## config.mk

```make
export PLATFORM = asap7
export DESIGN_NAME = dtc_window_vote
export DESIGN_NICKNAME = d
export VERILOG_FILES = /design/src/rtl/dtc_vote_pkg.sv /design/src/rtl/dtc_vote_bitcnt.sv /design/src/rtl/dtc_window_vote.sv
export SDC_FILE = /design/constraint.sdc
export NUM_CORES = 1
export LEC_CHECK = 0
export BUFFER_PORTS_ARGS = -buffer_cell BUFx3_ASAP7_75t_R
export CAP_MARGIN = 20
export CORE_ASPECT_RATIO = 0.9
export CORE_MARGIN = 1.2
export CORE_UTILIZATION = 45
export CORNER = BC
export DETAILED_ROUTE_END_ITERATION = 10
export PLACE_DENSITY = 0.67
export SKIP_LAST_GASP = 1
export SLEW_MARGIN = 20
export SYNTH_ARGS = -nofsm -noshare
export SYNTH_HDL_FRONTEND = slang
export SYNTH_SLANG_ARGS = --single-unit
```

## constraint.sdc

```tcl
# times in ps, capacitances in fF
create_clock -name clk -period 175 [get_ports clk]
set_input_delay 8.75 -clock clk [delete_from_list [all_inputs] [get_ports clk]]
set_output_delay 8.75 -clock clk [all_outputs]
set_load 2 [all_outputs]
```

## src/rtl/dtc_vote_pkg.sv

```systemverilog
// Shared types and helpers for the decision-tree window vote stage.
package dtc_vote_pkg;

    typedef enum logic [1:0] {ACC, EVAL, HOLD} vote_state_e;

    localparam int OUT_W_DEF = 10;
    // Wide enough for any legal window (WIN <= 255) plus the doubling compare.
    localparam int VOTE_W = 9;

    function automatic logic majority(input logic [VOTE_W-1:0] cnt,
                                      input logic [VOTE_W-1:0] n);
        return {cnt, 1'b0} > {1'b0, n};
    endfunction

endpackage

```

## src/rtl/dtc_vote_bitcnt.sv

```systemverilog
// One per-bit set counter with its majority decision against the sample count.
// DTC_VOTE_COUNTS_EN exposes the raw count for the top's count output.
module dtc_vote_bitcnt
    import dtc_vote_pkg::*;
#(
    parameter int CNT_W = 4
) (
    input  logic             clk,
    input  logic             rst,
    input  logic             clr,
    input  logic             inc_en,
    input  logic             in_bit,
    input  logic [CNT_W-1:0] n,
`ifdef DTC_VOTE_COUNTS_EN
    output logic [CNT_W-1:0] cnt,
`endif
    output logic             maj
);

    logic [CNT_W-1:0] cnt_q;
    logic [CNT_W-1:0] cnt_d;

    always_comb begin
        cnt_d = cnt_q;
        if (clr) begin
            cnt_d = '0;
        end else if (inc_en && in_bit) begin
            cnt_d = cnt_q + CNT_W'(1);
        end
    end

    always_ff @(posedge clk) begin
        if (rst) begin
            cnt_q <= '0;
        end else begin
            cnt_q <= cnt_d;
        end
    end

    assign maj = majority(VOTE_W'(cnt_q), VOTE_W'(n));

`ifdef DTC_VOTE_COUNTS_EN
    assign cnt = cnt_q;
`endif

endmodule

```

## src/rtl/dtc_window_vote.sv

```systemverilog
// Window majority vote over decision-tree outputs; one voted word per window.
// DTC_VOTE_COUNTS_EN adds out_counts, the registered per-bit counts of the window.
//   state | meaning
//   ACC   | accepting samples, counting set bits
//   EVAL  | one cycle to register the majority word and sample count
//   HOLD  | presenting result until the sink takes it
module dtc_window_vote
    import dtc_vote_pkg::*;
#(
    parameter  int OUT_W = OUT_W_DEF,
    parameter  int WIN   = 8,
    localparam int CNT_W = $clog2(WIN + 1)
) (
    input  logic               clk,
    input  logic               rst,
    input  logic               in_valid,
    output logic               in_ready,
    input  logic [OUT_W-1:0]   in_data,
    input  logic               in_last,
    output logic               out_valid,
    input  logic               out_ready,
    output logic [OUT_W-1:0]   out_data,
`ifdef DTC_VOTE_COUNTS_EN
    output logic [OUT_W*CNT_W-1:0] out_counts,
`endif
    output logic [CNT_W-1:0]   out_n
);

    vote_state_e      state_q, state_d;
    logic [CNT_W-1:0] n_q, n_d;
    logic [OUT_W-1:0] out_data_q, out_data_d;
    logic [CNT_W-1:0] out_n_q, out_n_d;
    logic [OUT_W-1:0] maj_w;
    logic             clr;
    logic             inc_en;
    logic             accept;
    logic             win_full;

`ifdef DTC_VOTE_COUNTS_EN
    logic [OUT_W*CNT_W-1:0] cnt_w;
    logic [OUT_W*CNT_W-1:0] counts_q, counts_d;
`endif

    for (genvar i = 0; i < OUT_W; i++) begin : g_bit
        dtc_vote_bitcnt #(.CNT_W(CNT_W)) u_bitcnt (
            .clk    (clk),
            .rst    (rst),
            .clr    (clr),
            .inc_en (inc_en),
            .in_bit (in_data[i]),
            .n      (n_q),
`ifdef DTC_VOTE_COUNTS_EN
            .cnt    (cnt_w[i*CNT_W +: CNT_W]),
`endif
            .maj    (maj_w[i])
        );
    end

    // Gated by rst so the stage never looks ready before the state is known.
    assign in_ready = (state_q == ACC) && !rst;
    assign accept   = in_valid && in_ready;
    assign win_full = ({1'b0, n_q} + (CNT_W+1)'(1)) == (CNT_W+1)'(WIN);

    always_comb begin
        state_d    = state_q;
        n_d        = n_q;
        out_data_d = out_data_q;
        out_n_d    = out_n_q;
        clr        = 1'b0;
        inc_en     = 1'b0;
`ifdef DTC_VOTE_COUNTS_EN
        counts_d   = counts_q;
`endif
        case (state_q)
            ACC: begin
                if (accept) begin
                    inc_en = 1'b1;
                    n_d    = n_q + CNT_W'(1);
                    if (win_full || in_last) begin
                        state_d = EVAL;
                    end
                end
            end
            EVAL: begin
                out_data_d = maj_w;
                out_n_d    = n_q;
`ifdef DTC_VOTE_COUNTS_EN
                counts_d   = cnt_w;
`endif
                state_d    = HOLD;
            end
            HOLD: begin
                if (out_ready) begin
                    clr     = 1'b1;
                    n_d     = '0;
                    state_d = ACC;
                end
            end
            default: state_d = ACC;
        endcase
    end

    always_ff @(posedge clk) begin
        if (rst) begin
            state_q    <= ACC;
            n_q        <= '0;
            out_data_q <= '0;
            out_n_q    <= '0;
`ifdef DTC_VOTE_COUNTS_EN
            counts_q   <= '0;
`endif
        end else begin
            state_q    <= state_d;
            n_q        <= n_d;
            out_data_q <= out_data_d;
            out_n_q    <= out_n_d;
`ifdef DTC_VOTE_COUNTS_EN
            counts_q   <= counts_d;
`endif
        end
    end

    assign out_valid = (state_q == HOLD);
    assign out_data  = out_data_q;
    assign out_n     = out_n_q;
`ifdef DTC_VOTE_COUNTS_EN
    assign out_counts = counts_q;
`endif

endmodule

```

## asap7_excerpts/config.mk

```make
# Excerpt of asap7/config.mk
# A value set with ?= is a default, which the design's own settings replace.
export DONT_USE_CELLS          = *x1p*_ASAP7* *xp*_ASAP7*
export DONT_USE_CELLS          += SDF* ICG*
export PLACE_DENSITY ?= 0.60
export MIN_ROUTING_LAYER       ?= M2
export MIN_CLK_ROUTING_LAYER   ?= M4
export MAX_ROUTING_LAYER       ?= M7
```

## asap7_excerpts/tech.lef

```lef
# Excerpt of asap7/lef/asap7_tech_1x_201209.lef
LAYER M1
  TYPE ROUTING ;
  DIRECTION VERTICAL ;
  PITCH 0.036 ;
  WIDTH 0.018 ;
END M1
LAYER M2
  TYPE ROUTING ;
  DIRECTION HORIZONTAL ;
  WIDTH 0.018 ;
  PITCH 0.045 0.036 ;
END M2
LAYER M3
  TYPE ROUTING ;
  DIRECTION VERTICAL ;
  PITCH 0.036 ;
  WIDTH 0.018 ;
END M3
LAYER M4
  TYPE ROUTING ;
  DIRECTION HORIZONTAL ;
  PITCH 0.048 ;
  WIDTH 0.024 ;
END M4
LAYER M5
  TYPE ROUTING ;
  DIRECTION VERTICAL ;
  PITCH 0.048 ;
  WIDTH 0.024 ;
END M5
LAYER M6
  TYPE ROUTING ;
  DIRECTION HORIZONTAL ;
  PITCH 0.064 ;
  WIDTH 0.032 ;
END M6
LAYER M7
  TYPE ROUTING ;
  DIRECTION VERTICAL ;
  PITCH 0.064 ;
  WIDTH 0.032 ;
  TYPE ROUTING ;
  DIRECTION VERTICAL ;
END M7
# Excerpt of asap7/lef/asap7sc7p5t_28_R_1x_220121a.lef
SITE asap7sc7p5t
  CLASS CORE ;
  SIZE 0.054 BY 0.270 ;
END asap7sc7p5t
```

## asap7_excerpts/setRC.tcl

```tcl
# Excerpt of asap7/setRC.tcl
# kohm/um and fF/um, for estimates until the routed wires are extracted.
set_layer_rc -layer M2 -resistance 4.62311E-02 -capacitance 1.84542E-01
set_layer_rc -layer M3 -resistance 3.63251E-02 -capacitance 1.53955E-01
set_layer_rc -layer M4 -resistance 2.03083E-02 -capacitance 1.89434E-01
set_layer_rc -layer M5 -resistance 1.93005E-02 -capacitance 1.71593E-01
set_layer_rc -layer M6 -resistance 1.18619E-02 -capacitance 1.76146E-01
set_layer_rc -layer M7 -resistance 1.25311E-02 -capacitance 1.47030E-01
set_wire_rc -signal -resistance 3.23151E-02 -capacitance 1.73323E-01
set_wire_rc -clock -resistance 5.13971E-02 -capacitance 1.44549E-01
```

## asap7_excerpts/cells.lib

```liberty
/* Parts of the Liberty data used for synthesis and timing (excerpt, values as in the source). It
   holds, for a selection of cell families, the type with the most total area after synthesis (run
   1). Some cells of the worst setup path after synthesis (run 1) are included. Some of that path's
   arcs have their delay table, with only the index points near the path's slews and loads. Where
   several tables fit an arc's edges, the slowest sets its delay; tables that set no delay on this
   path are left out. Further tables are examples, with their first few index points only. Units and
   nominal conditions, the same in each file, are given once. Everything else is left out. */
/* asap7/lib/NLDM/asap7sc7p5t_AO_RVT_FF_nldm_211120.lib.gz */
library (asap7sc7p5t_AO_RVT_FF_nldm_211120) {
  delay_model : table_lookup;
  capacitive_load_unit (1,ff);
  leakage_power_unit : "1pW";
  time_unit : "1ps";
  voltage_unit : "1V";
  input_threshold_pct_fall : 50;
  input_threshold_pct_rise : 50;
  nom_temperature : 0;
  nom_voltage : 0.77;
  output_threshold_pct_fall : 50;
  output_threshold_pct_rise : 50;
  slew_lower_threshold_pct_fall : 10;
  slew_lower_threshold_pct_rise : 10;
  slew_upper_threshold_pct_fall : 90;
  slew_upper_threshold_pct_rise : 90;
  operating_conditions (PVT_0P77V_0C) {
    process : 1;
    temperature : 0;
    voltage : 0.77;
  }
  lu_table_template (delay_template_7x7_x1) {
    variable_1 : input_net_transition;
    variable_2 : total_output_net_capacitance;
  }
  cell (AO21x1_ASAP7_75t_R) {
    area : 0.08748;
    pin (Y) {
      direction : output;
      function : "(A1 * A2) + (B)";
      timing () {
        related_pin : "B";
        timing_sense : positive_unate;
        timing_type : combinational;
        when : "(!A1 * A2)";
        cell_rise (delay_template_7x7_x1) {
          index_1 ("5, 10, 20, 40");
          index_2 ("0.72, 1.44, 2.88");
          values ( \
            "10.343, 12.4777, 16.3956", \
            "11.8318, 13.9384, 17.8686", \
            "13.9533, 16.1035, 20.0729", \
            "16.7949, 18.9545, 22.9151" \
          );
        }
      }
    }
    pin (A1) {
      direction : input;
      capacitance : 0.620008;
      rise_capacitance : 0.620008;
      fall_capacitance : 0.611597;
    }
    pin (A2) {
      direction : input;
      capacitance : 0.634173;
      rise_capacitance : 0.634173;
      fall_capacitance : 0.634001;
    }
    pin (B) {
      direction : input;
      capacitance : 0.634463;
      rise_capacitance : 0.626818;
      fall_capacitance : 0.634463;
    }
  }
}
/* asap7/lib/NLDM/asap7sc7p5t_INVBUF_RVT_FF_nldm_220122.lib.gz */
library (asap7sc7p5t_INVBUF_RVT_FF_nldm_211120) {
  lu_table_template (delay_template_7x7_x1) {
    variable_1 : input_net_transition;
    variable_2 : total_output_net_capacitance;
  }
  cell (BUFx3_ASAP7_75t_R) {
    area : 0.08748;
    pin (Y) {
      direction : output;
      function : "A";
      timing () {
        related_pin : "A";
        timing_sense : positive_unate;
        timing_type : combinational;
        cell_rise (delay_template_7x7_x1) {
          index_1 ("10, 20, 40");
          index_2 ("2.88, 5.76, 11.52");
          values ( \
            "14.7776, 17.6644, 22.9715", \
            "17.495, 20.3944, 25.6585", \
            "21.1285, 24.0605, 29.4169" \
          );
        }
      }
    }
    pin (A) {
      direction : input;
      capacitance : 0.693513;
      rise_capacitance : 0.693366;
      fall_capacitance : 0.693513;
    }
  }
}
/* asap7/lib/NLDM/asap7sc7p5t_OA_RVT_FF_nldm_211120.lib.gz */
library (asap7sc7p5t_OA_RVT_FF_nldm_211120) {
  power_lut_template (power_template_7x7_x1) {
    variable_1 : input_transition_time;
    variable_2 : total_output_net_capacitance;
  }
  cell (OAI21x1_ASAP7_75t_R) {
    area : 0.11664;
    leakage_power () {
      value : 91.5746;
    }
    pin (Y) {
      direction : output;
      function : "(!A1 * !A2) + (!B)";
      internal_power () {
        related_pin : "B";
        when : "(!A1 * A2)";
        rise_power (power_template_7x7_x1) {
          index_1 ("5, 10");
          index_2 ("0.72, 1.44");
          values ( \
            "0.448331, 0.457", \
            "0.437945, 0.443176" \
          );
        }
      }
    }
    pin (A1) {
      direction : input;
      capacitance : 1.23921;
      rise_capacitance : 1.23921;
      fall_capacitance : 1.22492;
    }
    pin (A2) {
      direction : input;
      capacitance : 1.07892;
      rise_capacitance : 1.07761;
      fall_capacitance : 1.07892;
    }
    pin (B) {
      direction : input;
      capacitance : 1.37889;
      rise_capacitance : 1.37827;
      fall_capacitance : 1.37889;
    }
  }
}
/* asap7/lib/NLDM/asap7sc7p5t_SIMPLE_RVT_FF_nldm_211120.lib.gz */
library (asap7sc7p5t_SIMPLE_RVT_FF_nldm_250407) {
  lu_table_template (delay_template_7x7) {
    variable_1 : input_net_transition;
    variable_2 : total_output_net_capacitance;
  }
  cell (AND2x2_ASAP7_75t_R) {
    area : 0.08748;
    pin (Y) {
      direction : output;
      function : "(A * B)";
      timing () {
        related_pin : "B";
        timing_sense : positive_unate;
        timing_type : combinational;
        cell_rise (delay_template_7x7) {
          index_1 ("10, 20");
          index_2 ("2.88, 5.76");
          values ( \
            "18.5079, 22.8394", \
            "21.1732, 25.5252" \
          );
        }
      }
    }
    pin (A) {
      direction : input;
      capacitance : 0.565527;
      rise_capacitance : 0.565527;
      fall_capacitance : 0.554236;
    }
    pin (B) {
      direction : input;
      capacitance : 0.577011;
      rise_capacitance : 0.576139;
      fall_capacitance : 0.577011;
    }
  }
  cell (AND3x1_ASAP7_75t_R) {
    area : 0.08748;
    cell_leakage_power : 64.4823;
    leakage_power () {
      value : 64.4823;
    }
    pin (Y) {
      direction : output;
      function : "(A * B * C)";
    }
    pin (A) {
      direction : input;
      capacitance : 0.653322;
      rise_capacitance : 0.652422;
      fall_capacitance : 0.653322;
    }
    pin (B) {
      direction : input;
      capacitance : 0.612447;
      rise_capacitance : 0.612447;
      fall_capacitance : 0.601276;
    }
    pin (C) {
      direction : input;
      capacitance : 0.645417;
      rise_capacitance : 0.645417;
      fall_capacitance : 0.633478;
    }
  }
}
/* asap7/lib/NLDM/asap7sc7p5t_SEQ_RVT_FF_nldm_220123.lib */
library (asap7sc7p5t_SEQ_RVT_FF_nldm_220123) {
  lu_table_template (delay_template_7x7) {
    variable_1 : input_net_transition;
    variable_2 : total_output_net_capacitance;
  }
  power_lut_template (passive_power_template_7x1) {
    variable_1 : input_transition_time;
  }
  cell (DFFHQNx1_ASAP7_75t_R) {
    area : 0.2916;
    leakage_power () {
      value : 150.698;
    }
    pin (QN) {
      direction : output;
      function : "IQN";
      timing () {
        related_pin : "CLK";
        timing_sense : non_unate;
        timing_type : rising_edge;
        cell_rise (delay_template_7x7) {
          index_1 ("5, 10, 20");
          index_2 ("2.88, 5.76");
          values ( \
            "42.5329, 51.6495", \
            "44.0722, 53.2093", \
            "46.6707, 55.7888" \
          );
        }
      }
    }
    pin (CLK) {
      direction : input;
      capacitance : 0.52201;
      rise_capacitance : 0.517449;
      fall_capacitance : 0.52201;
      internal_power () {
        when : "(!D * !QN)";
        fall_power (passive_power_template_7x1) {
          index_1 ("5, 10, 20");
          values ( \
            "0.729938, 0.724046, 0.718802" \
          );
        }
      }
    }
    pin (D) {
      direction : input;
      capacitance : 0.62135;
      rise_capacitance : 0.62135;
      fall_capacitance : 0.619256;
    }
    ff (IQN,IQNN) {
      clocked_on : "CLK";
      next_state : "!D";
    }
  }
}
```

==> The excerpt's cells in the synthesized netlist (run 1) <==
{ "synth_cells_by_type": {"columns": ["lib_cell", "n", "total_area_um2"], "rows": [
  ["DFFHQNx1", 60, 17.496],
  ["OAI21x1", 25, 2.916],
  ["AND3x1", 26, 2.274],
  ["AND2x2", 16, 1.400],
  ["AO21x1", 15, 1.312],
  ["BUFx3", 3, 0.262],
  ["types not in the excerpt (25)", 191, 18.342],
  ["all cells", 336, 44.002]
]} }

==> Slew, load and delay along the worst setup path after synthesis (run 1) <==
No wires, ideal clock.
{ "synth_launch": {"path_type": "register to register", "launch_clock_arrival_ps": 0.0} }
{ "synth_arcs": {"columns": ["lib_cell", "pins", "edge_in_out", "input_transition_ps", "load_fF", "arc_delay_ps"], "rows": [
  ["DFFHQNx1", "CLK->QN", "rise->rise", 0.0, 2.91, 41.1],
  ["BUFx3", "A->Y", "rise->rise", 26.1, 7.02, 22.7],
  ["AND2x2", "B->Y", "rise->rise", 17.5, 3.51, 21.5],
  ["AND3x2", "C->Y", "rise->rise", 14.6, 5.46, 29.4],
  ["AND5x1", "D->Y", "rise->rise", 22.2, 0.63, 31.1],
  ["AO21x1", "B->Y", "rise->rise", 12.0, 0.62, 12.0]
]} }
{ "synth_path_end": {"arrival_ps": 157.7, "t_required_ps": 159.9, "path_slack_ps": 2.2} }

==> impl_metrics.yaml, run 1 <==
yosys:
  synth.cell_area_sq_um: 44.0
  synth-async-reset-ratio: 0
  synth-seq-cells: 60
  synth_sequential_area_ratio: 0.398
  post_synth_inst_count: 336
  synth_ff_type: "DFFHQNx1"
  synth_fp_nets: 351
  unique_masters_post_synth: 31
  yosys_warnings: 1
  synth_area_per_cell_sq_um: 0.131
placement:
  place.port_buffers: 30
  place.gp.congestion: 0.583
  placed_cells_incl_taps: 433
  sum_of_net_half_perimeters_after_detailed_placement_um: 612
timing:
  timing.clock.skew_ps: 4.52
  finalCriticalPeriod_ps: 171
  final.period_utilization: 0.975
  setup_viol: 0
  worst_pin_slew_ps: 64.1
  rsz0062_at_grt: "true"
  hold_viol: 0
  slew_viols_final: 0
  slew-limit-headroom: 0.800
  fmax_mhz: 5860
  finalSetupTns_ps: 0
drt:
  wl_m2_um: 355
  wl_m3_um: 417
  post_drt_via_cell_ratio: 7.00
  routed_wire_length_per_instance_um: 1.82
  post_detailed_route_count_of_antenna_violating_nets: 0
  vias: 3334
  m4RoutedLength_um: 73
  routed_wl_um: 865
  number_of_violations_reported_at_the_end_of_detailed_routing_iteration_0: 126
  maxUsedRoutingLayer: "M5"
  drc: 0
  first_pass_iters: 3
worst_setup_path:
  setup.reg_to_reg.worst_slack_ps: 4
  critPathMaxFanout: 6
  worstPathCellList: "BUFx3 -> NAND2x2 -> BUFx6f -> OR5x1 -> XOR2x2 -> AND2x2"
  worstSetupEndpointType: "flop"
  cp_data_arrival_time_ps: 209
  worstSetupPathType: "flop to flop"
  critical_path.max_stage_delay_ps: 42
  rr_startpoint: "state_q[1]"
  worstPathRequired_ps: 213
  cp_slowest_cell: "DFFHQNx1"
  rr_worst_depth: 6
  r2r_end: "g_bit[5].u_bitcnt.cnt_q[1]"
  critPathLaunchType: "flop"
floorplan:
  start_util: 0.462
  placement_rows: 34
  chipHeight_um: 11.8
  die-area_sq_um: 151
  floorplan.die.width_um: 12.8
  ios: 31
  floorplan.core_area_sq_um: 95.2
layout:
  antenna-diode-count: 0
  fin_nets: 418
  drive_gt1_frac: 0.387
  fillerInstances: 496
  layout_cells_excl_fill: 476
  area_delta_synth_final_pct: 21.9
  final_core_util: 0.563
clocking:
  skew_pair_late_insertion_delay_ps: 47
  clk_root_buffer_cell: "BUFx2"
  clock_tree_from_tritoncts: "built"
  clkSlewWorstSetupHoldPaths_ps: 26
  clock_path_buffers: 2
  cts-htree-levels: 3
  tritoncts.num_buffers: 9
  cts.sink_count: 60
global_route:
  grt_pass1_wl_um: 1440
  grt_start_max_net_pins: 24
  grt_pass1_vias: 3134
  grt.total_usage: 0.0732
  grt_remaining_overflow: 0
min_path:
  holdPathStages: 4
  timing.hold.worst.start: "rst"
  endpoint_with_the_worst_hold_slack: "out_data[6]"
  hold_path_class: "primary input to flop"
power_and_ir_drop:
  powerDensity_nw_per_um2: 24400
  power.static_leakage_uw: 0.0344
  p_total_uw: 1310
  ir_drop_uv: 9820
run:
  max-cap-violations: 0
run_status:
  outcome: "finished, final reports clean"
-- flip-flops by register name, indices dropped and copies added (netlist names) --
name                  cells
g_bit.u_bitcnt.cnt_q     40
n_q                       4
out_data                 10
out_n                     4
state_q                   2
-- placed cells by master (no fill, tap or decap), types with 6 or more instances in the layout --
master,n
OR5x1,9
AND3x1,26
OA21x2,7
AO221x1,10
DFFHQNx1,60
INVx1,50
BUFx3,43
OR4x1,8
NAND2x1,6
AND2x2,16
BUFx2,35
OA211x2,21
AO21x1,15
OAI21x1,25
OR3x1,23
-- cells by family (layout without fill, tap and decap cells) --
family                    after synthesis  in the layout  synth area share
buffers and inverters                  70            142            0.0875
xor gates and xnor gates               10             10            0.0364
AOI/OAI and AO/OA                      94             94             0.261
and+or+nand+nor                       102            102             0.217
DFF                                    60             60             0.398
-- critical path: cells and delay by family (launching register included) --
kind                   cells  cell delay (ps)
AND/OR/NAND/NOR            3               60
buffers and inverters      2               32
flip-flops                 1               42
XOR/XNOR                   1               28
-- where the power goes --
part	internal, uW	switching [uW]
clock	401	215
combinational	76.4	70.0
sequential	532	11.5
-- worst max path at each step --
stage / start / to / cells past startpoint
after detailed placement: state_q[0] / g_bit[5].u_bitcnt.cnt_q[1] / 5
after global routing: state_q[1] / out_valid / 5
after global placement: state_q[0] / g_bit[5].u_bitcnt.cnt_q[1] / 5
final: state_q[1] / g_bit[5].u_bitcnt.cnt_q[1] / 6
after floorplan: state_q[1] / n_q[2] / 5
after CTS: state_q[1] / out_valid / 5
-- what timing repair did --
item                                    CTS  global route
hold buffers                             26             0
resized for setup                         2             2
pin swaps                                 0             2
cloned                                    0             0
endpoints found under the hold margin    17             0
setup buffers                             1             0
endpoints found under the setup margin    1             3
-- synth_stat cells, types with 6 or more instances --
cell	instances	area, sq um
DFFHQNx1	60	17.5
INVx1	51	2.23
AND3x1	26	2.27
OAI21x1	25	2.92
OR3x1	23	2.01
OA211x2	21	2.45
AND2x2	16	1.40
AO21x1	15	1.31
BUFx2	13	0.948
AO221x1	10	1.46
OR5x1	9	1.05
OR4x1	8	0.816
OA21x2	7	0.714
NAND2x1	6	0.525
-- cell type report --
type	count	area [sq um]	share of cell area
repair buffers	75	6.50	0.121
clock inverters	1	0.0729	0.00136
multi-input cells	206	22.7	0.423
well taps	68	1.98	0.0370
inverters	51	2.27	0.0424
clock buffers	15	2.64	0.0492
flip-flops and latches	60	17.5	0.326
-- through the flow --
stage	hold WS [ps]	area (sq um)	setup slack, ps
6_report	2.31	53.6	4.45
5_1_grt	0.535	53.6	-2.87
4_1_cts	0.647	53.6	0.410
2_1_floorplan	14.3	44.0	2.21
3_3_place_gp	26.7	48.9	3.32
3_5_place_dp	26.5	48.9	2.05
-- per-layer routing --
metal / GRT usage / vias up
M1: - / 1342
M2: 0.167 / 1788
M3: 0.143 / 175
M4: 0.0273 / 29
M5: 0.0187 / 0
M6: 0 / 0
M7: 0 / -
Power figures use the tool's default switching activity.
==> run 2, diff against run 1 <==
Settings changed: CORE_UTILIZATION 45 to 54, PLACE_DENSITY 0.67 to 0.78.
==> impl_metrics.yaml, run 2 (synthesis results as in run 1) <==
run_status:
  outcome: "finished, final reports clean"
layout:
  drive_gt1_frac: 0.381
  reg_with_most_ffs: "g_bit.u_bitcnt.cnt_q"
  fin_nets: 412
  antenna-diode-count: 0
  commonest_cells_after_routing_fill_and_taps_aside: "DFFHQNx1, INVx1, BUFx3"
  fillerInstances: 409
  mostFrequentLayoutCell: "DFFHQNx1"
  area_delta_synth_final_pct: 17.2
  largest_reg_flops: 40
timing:
  worst_pin_slew_ps: 65.1
  slew_viols_final: 0
  fmax_mhz: 5900
  hold_viol: 0
  final.hold.worst_slack_ps: 1.38
  slew-limit-headroom: 0.796
  finalSetupTns_ps: 0
  finalCriticalPeriod_ps: 169
  setup_viol: 0
  timing.clock.skew_ps: 3.51
  final.period_utilization: 0.968
global_route:
  global_route.usage.m3: 0.169
  m2_usage: 0.183
  grt.total_usage: 0.0824
  grt_remaining_overflow: 0
  grt_pass1_vias: 3124
  grt_pass1_wl_um: 1400
  grt_util_m4: 0.0307
  grt_start_max_net_pins: 29
  grt.busiest_layer: "M2"
worst_setup_path:
  setup.reg_to_reg.worst_slack_ps: 6
  critPathMaxFanout: 28
  worstPathRequired_ps: 213
  r2r_end: "g_bit[6].u_bitcnt.cnt_q[0]"
  worstSetupEndpointType: "flop"
  critPathLaunchType: "flop"
  cp_data_arrival_time_ps: 207
  worstSetupPathType: "flop to flop"
  worstSetupStartpoint: "state_q[0]"
  endpoint: "g_bit[6].u_bitcnt.cnt_q[0]"
  rr_startpoint: "state_q[0]"
  rr_worst_depth: 5
power_and_ir_drop:
  powerDensity_nw_per_um2: 20400
  cellInternalPower_uw: 774
  power.static_leakage_uw: 0.0323
  power.share.clock: 0.346
  comb_power_share: 0.135
  seq_power_share: 0.519
  sw_frac_of_total: 0.263
  ir_drop_uv: 6300
  power.switching_uw: 276
drt:
  drc: 0
  number_of_violations_reported_at_the_end_of_detailed_routing_iteration_0: 89
  first_pass_iters: 4
  vias: 3345
  routed_wire_length_per_instance_um: 1.84
  post_drt_via_cell_ratio: 7.21
  routed_wl_um: 854
  post_detailed_route_count_of_antenna_violating_nets: 0
floorplan:
  chipHeight_um: 11.0
  die-area_sq_um: 131
  start_util: 0.556
  floorplan.core_area_sq_um: 79.1
  floorplan.die.width_um: 11.9
  placement_rows: 31
  ios: 31
placement:
  place.port_buffers: 30
  sum_of_net_half_perimeters_after_detailed_placement_um: 598
  place.gp.congestion: 0.562
run:
  max-cap-violations: 0
clocking:
  clkSlewWorstSetupHoldPaths_ps: 23
  cts.sink_count: 60
  cts-htree-levels: 3
  clock_tree_from_tritoncts: "built"
  clock_path_buffers: 2
  tritoncts.num_buffers: 9
  clk_root_buffer_cell: "BUFx2"
  skew_pair_late_insertion_delay_ps: 45
min_path:
  hold_path_class: "primary input to flop"
==> run 2: cell count changes in the layout (fill, tap and decap cells not counted) <==
cell      change
BUFx4f        -3
BUFx12        +2
INVx1         +1
DFFHQNx1      -2
BUFx3         -1
INVx4         -1
BUFx24        -4
BUFx6f        -2
INVx3         +2
DFFHQNx2      +2
==> run 2: timing repair <==
item,CTS,global route
endpoints found under the hold margin,17,0
hold buffers,24,0
setup buffers,0,1
endpoints found under the setup margin,0,15
resized for setup,0,2
==> run 2: per-layer routing <==
layer / wire (um) / vias to the layer above
M1: - / 1330
M2: 311 / 1787
M3: 428 / 202
M4: 97 / 26
M5: 16 / 0
M6: 0 / 0
M7: 0 / -
==> run 2: through the flow <==
step	total power [uW]	cell area, sq um	util	instances	setup slack [ps]
6_report	1050	51.6	0.652	464	5.64
5_1_grt	1070	51.6	0.652	464	-0.260
4_1_cts	1050	51.5	0.651	463	3.79
3_5_place_dp	694	48.2	0.610	423	0.589
3_3_place_gp	693	48.2	0.610	423	3.22
2_1_floorplan	659	44.0	-	336	2.21
==> run 2: worst min-delay path by stage <==
stage	from	end	slack, ps	depth (start not counted)
2_1_floorplan	in_last	state_q[0]	14	1
3_3_place_gp	in_last	state_q[0]	27	2
3_5_place_dp	in_last	state_q[0]	26	2
4_1_cts	in_data[2]	g_bit[2].u_bitcnt.cnt_q[0]	1	4
5_1_grt	in_data[2]	g_bit[2].u_bitcnt.cnt_q[0]	0.6	4
6_report	in_data[2]	g_bit[2].u_bitcnt.cnt_q[0]	1	4
==> run 2: cell type report <==
class	instances	area (sq um)	area share
Multi-Input combinational cell	206	22.7	0.439
Clock buffer	13	1.27	0.0246
Sequential cell	60	17.5	0.340
Timing Repair Buffer	69	5.86	0.114
Clock inverter	3	0.219	0.00424
Tap cell	62	1.81	0.0351
Inverter	51	2.23	0.0433
==> run 2: power by group through the flow <==
stage	Clock, uW	Sequential (uW)	Combinational [uW]
3_3_place_gp	0	565	127
2_1_floorplan	0	564	95.3
4_1_cts	364	545	141
3_5_place_dp	0	566	129
5_1_grt	380	546	148
6_report	364	545	141
==> run 2: critical path: stages (launching register included) <==
cell and delay (ps):
DFFHQNx2 52, BUFx3 18, INVx1 12, OA31x2 30
BUFx6f 20, AND3x1 23
==> run 3, diff against run 2 <==
--- a/config.mk
+++ b/config.mk
@@ -12,4 +12,5 @@
 export CORE_UTILIZATION = 54
 export CORNER = BC
+export CTS_CLUSTER_SIZE = 28
 export DETAILED_ROUTE_END_ITERATION = 10
 export PLACE_DENSITY = 0.78
==> constraint.sdc (replaced) <==
# times in ps, capacitances in fF
create_clock -name clk -period 175 [get_ports clk]
set_input_delay 35 -clock clk [delete_from_list [all_inputs] [get_ports clk]]
set_output_delay 35 -clock clk [all_outputs]
set_load 2 [all_outputs]
==> impl_metrics.yaml, run 3 (synthesis results as in run 1) <==
clocking:
  clock_path_buffers: 2
  cts.sink_count: 60
  tritoncts.num_buffers: 9
  clock_tree_from_tritoncts: "built"
  ctsHoldBuffers: 0
  clk_root_buffer_cell: "BUFx2"
  clkSlewWorstSetupHoldPaths_ps: 21
  skew_pair_late_insertion_delay_ps: 44
  cts-htree-levels: 3
floorplan:
  die-area_sq_um: 131
  floorplan.die.width_um: 11.9
  floorplan.core_area_sq_um: 79.1
  ios: 31
  placement_rows: 31
  start_util: 0.556
  chipHeight_um: 11.0
drt:
  first_pass_iters: 5
  post_drt_via_cell_ratio: 7.34
  drc: 0
  post_detailed_route_count_of_antenna_violating_nets: 0
  routed_wire_length_per_instance_um: 1.93
  routed_wl_um: 864
  vias: 3281
  number_of_violations_reported_at_the_end_of_detailed_routing_iteration_0: 73
global_route:
  grt_pass1_vias: 3068
  grt_remaining_overflow: 0
  grt_pass1_wl_um: 1400
  grt_start_max_net_pins: 29
  grt.total_usage: 0.0822
placement:
  place.port_buffers: 30
  place.gp.congestion: 0.565
  sum_of_net_half_perimeters_after_detailed_placement_um: 624
  post-place-ws_ps: -6.31
worst_setup_path:
  worstPathRequired_ps: 211
  worstSetupPathType: "flop to flop"
  cp_data_arrival_time_ps: 218
  r2r_end: "g_bit[3].u_bitcnt.cnt_q[1]"
  critPathMaxFanout: 5
  worstSetupEndpointType: "flop"
  critPathLaunchType: "flop"
  rr_worst_depth: 6
  rr_startpoint: "state_q[1]"
  setup.reg_to_reg.worst_slack_ps: -6
timing:
  fmax_mhz: 5520
  slew_viols_final: 0
  worst_pin_slew_ps: 63.0
  timing.clock.skew_ps: 3.28
  rsz0062_at_grt: "true"
  layout_setup_ws_ps: -6.13
  finalCriticalPeriod_ps: 181
  final.period_utilization: 1.04
  slew-limit-headroom: 0.803
  hold_viol: 0
  setup_viol: 6
min_path:
  timing.hold.worst.start: "in_last"
  endpoint_with_the_worst_hold_slack: "state_q[0]"
  hold_path_class: "primary input to flop"
  holdPathStages: 2
power_and_ir_drop:
  powerDensity_nw_per_um2: 20600
  ir_drop_uv: 6210
  power.static_leakage_uw: 0.0328
  p_total_uw: 1050
layout:
  area_delta_synth_final_pct: 16.1
  largest_reg_flops: 40
  drive_gt1_frac: 0.358
  reg_with_most_ffs: "g_bit.u_bitcnt.cnt_q"
  fillerInstances: 416
  mostFrequentLayoutCell: "DFFHQNx1"
  multiInputGateArea_sq_um: 22.9
  commonest_cells_after_routing_fill_and_taps_aside: "DFFHQNx1, INVx1, BUFx3"
  layout.area.seq_sq_um: 17.5
  antenna-diode-count: 0
  fin_nets: 396
run_status:
  outcome: "complete, but fails checks"
  violations: "setup timing"
run:
  max-cap-violations: 0
run 3: cell count changes in the layout (fill, tap and decap cells not counted):
cell	previous run	this run
BUFx6f	3	6
BUFx3	42	44
OR5x1	9	7
INVx1	51	50
OR5x2	0	2
BUFx12f	0	1
AND2x2	16	14
BUFx4f	0	3
NAND2x1	6	7
AND2x4	0	2
BUFx2	35	11
INVx3	3	1
run 3: final cells by class:
class / count / area share
multi-input cells: 207 / 0.448
inverters: 51 / 0.0442
clock buffers: 15 / 0.0294
well taps: 62 / 0.0354
flip-flops and latches: 60 / 0.343
repair buffers: 52 / 0.0999
run 3: metrics by stage:
step                      cells  area, sq um  utilization  hold slack, ps  TNS [ps]
after floorplan             336         44.0            -            40.6         0
after global placement      427         48.6        0.615            42.3     -13.8
after detailed placement    427         48.6        0.615            42.0     -28.4
after CTS                   445         50.7        0.641            5.12     -26.9
after global routing        447         51.1        0.646            2.95     -74.4
final                       447         51.1        0.646            7.73     -24.6
run 3: layer usage:
| layer | global-route usage | vias up | wire length (um) |
|---|---|---|---|
| M2 | 0.193 | 1765 | 318 |
| M5 | 0.0216 | 0 | 21 |
| M4 | 0.0272 | 26 | 98 |
| M1 | - | 1298 | - |
| M6 | 0 | 0 | 0 |
| M7 | 0 | - | 0 |
| M3 | 0.159 | 192 | 426 |
run 3: what timing repair did:
item | CTS | global route
pin swaps | 3 | 9
endpoints found under the setup margin | 2 | 27
setup buffers | 3 | 1
gates resized for setup | 11 | 5
gates cloned | 0 | 1
run 3: worst max path at each step:
stage                     slack, ps  depth (start not counted)                          to  startpoint
after floorplan                   2                          5                      n_q[2]  state_q[1]
after global placement           -4                          6  g_bit[5].u_bitcnt.cnt_q[1]    in_valid
after detailed placement         -6                          6  g_bit[4].u_bitcnt.cnt_q[1]    in_valid
after CTS                        -6                          3                   out_valid  state_q[1]
after global routing            -10                          6  g_bit[3].u_bitcnt.cnt_q[1]  state_q[1]
final                            -6                          6  g_bit[3].u_bitcnt.cnt_q[1]  state_q[1]
run 3: critical path, stage by stage (launching register included):
cell and delay, ps:
DFFHQNx2 52, BUFx3 20, NAND2x2 9, BUFx3 15, OR5x1 41, XNOR2x2 24, AND2x2 14
run 3: where the power goes:
part | leakage [uW] | internal (uW) | switching, uW
clock | 0.00111 | 186 | 182
sequential | 0.00995 | 533 | 12.5
combinational | 0.0218 | 72.4 | 67.9
total | 0.0328 | 792 | 263
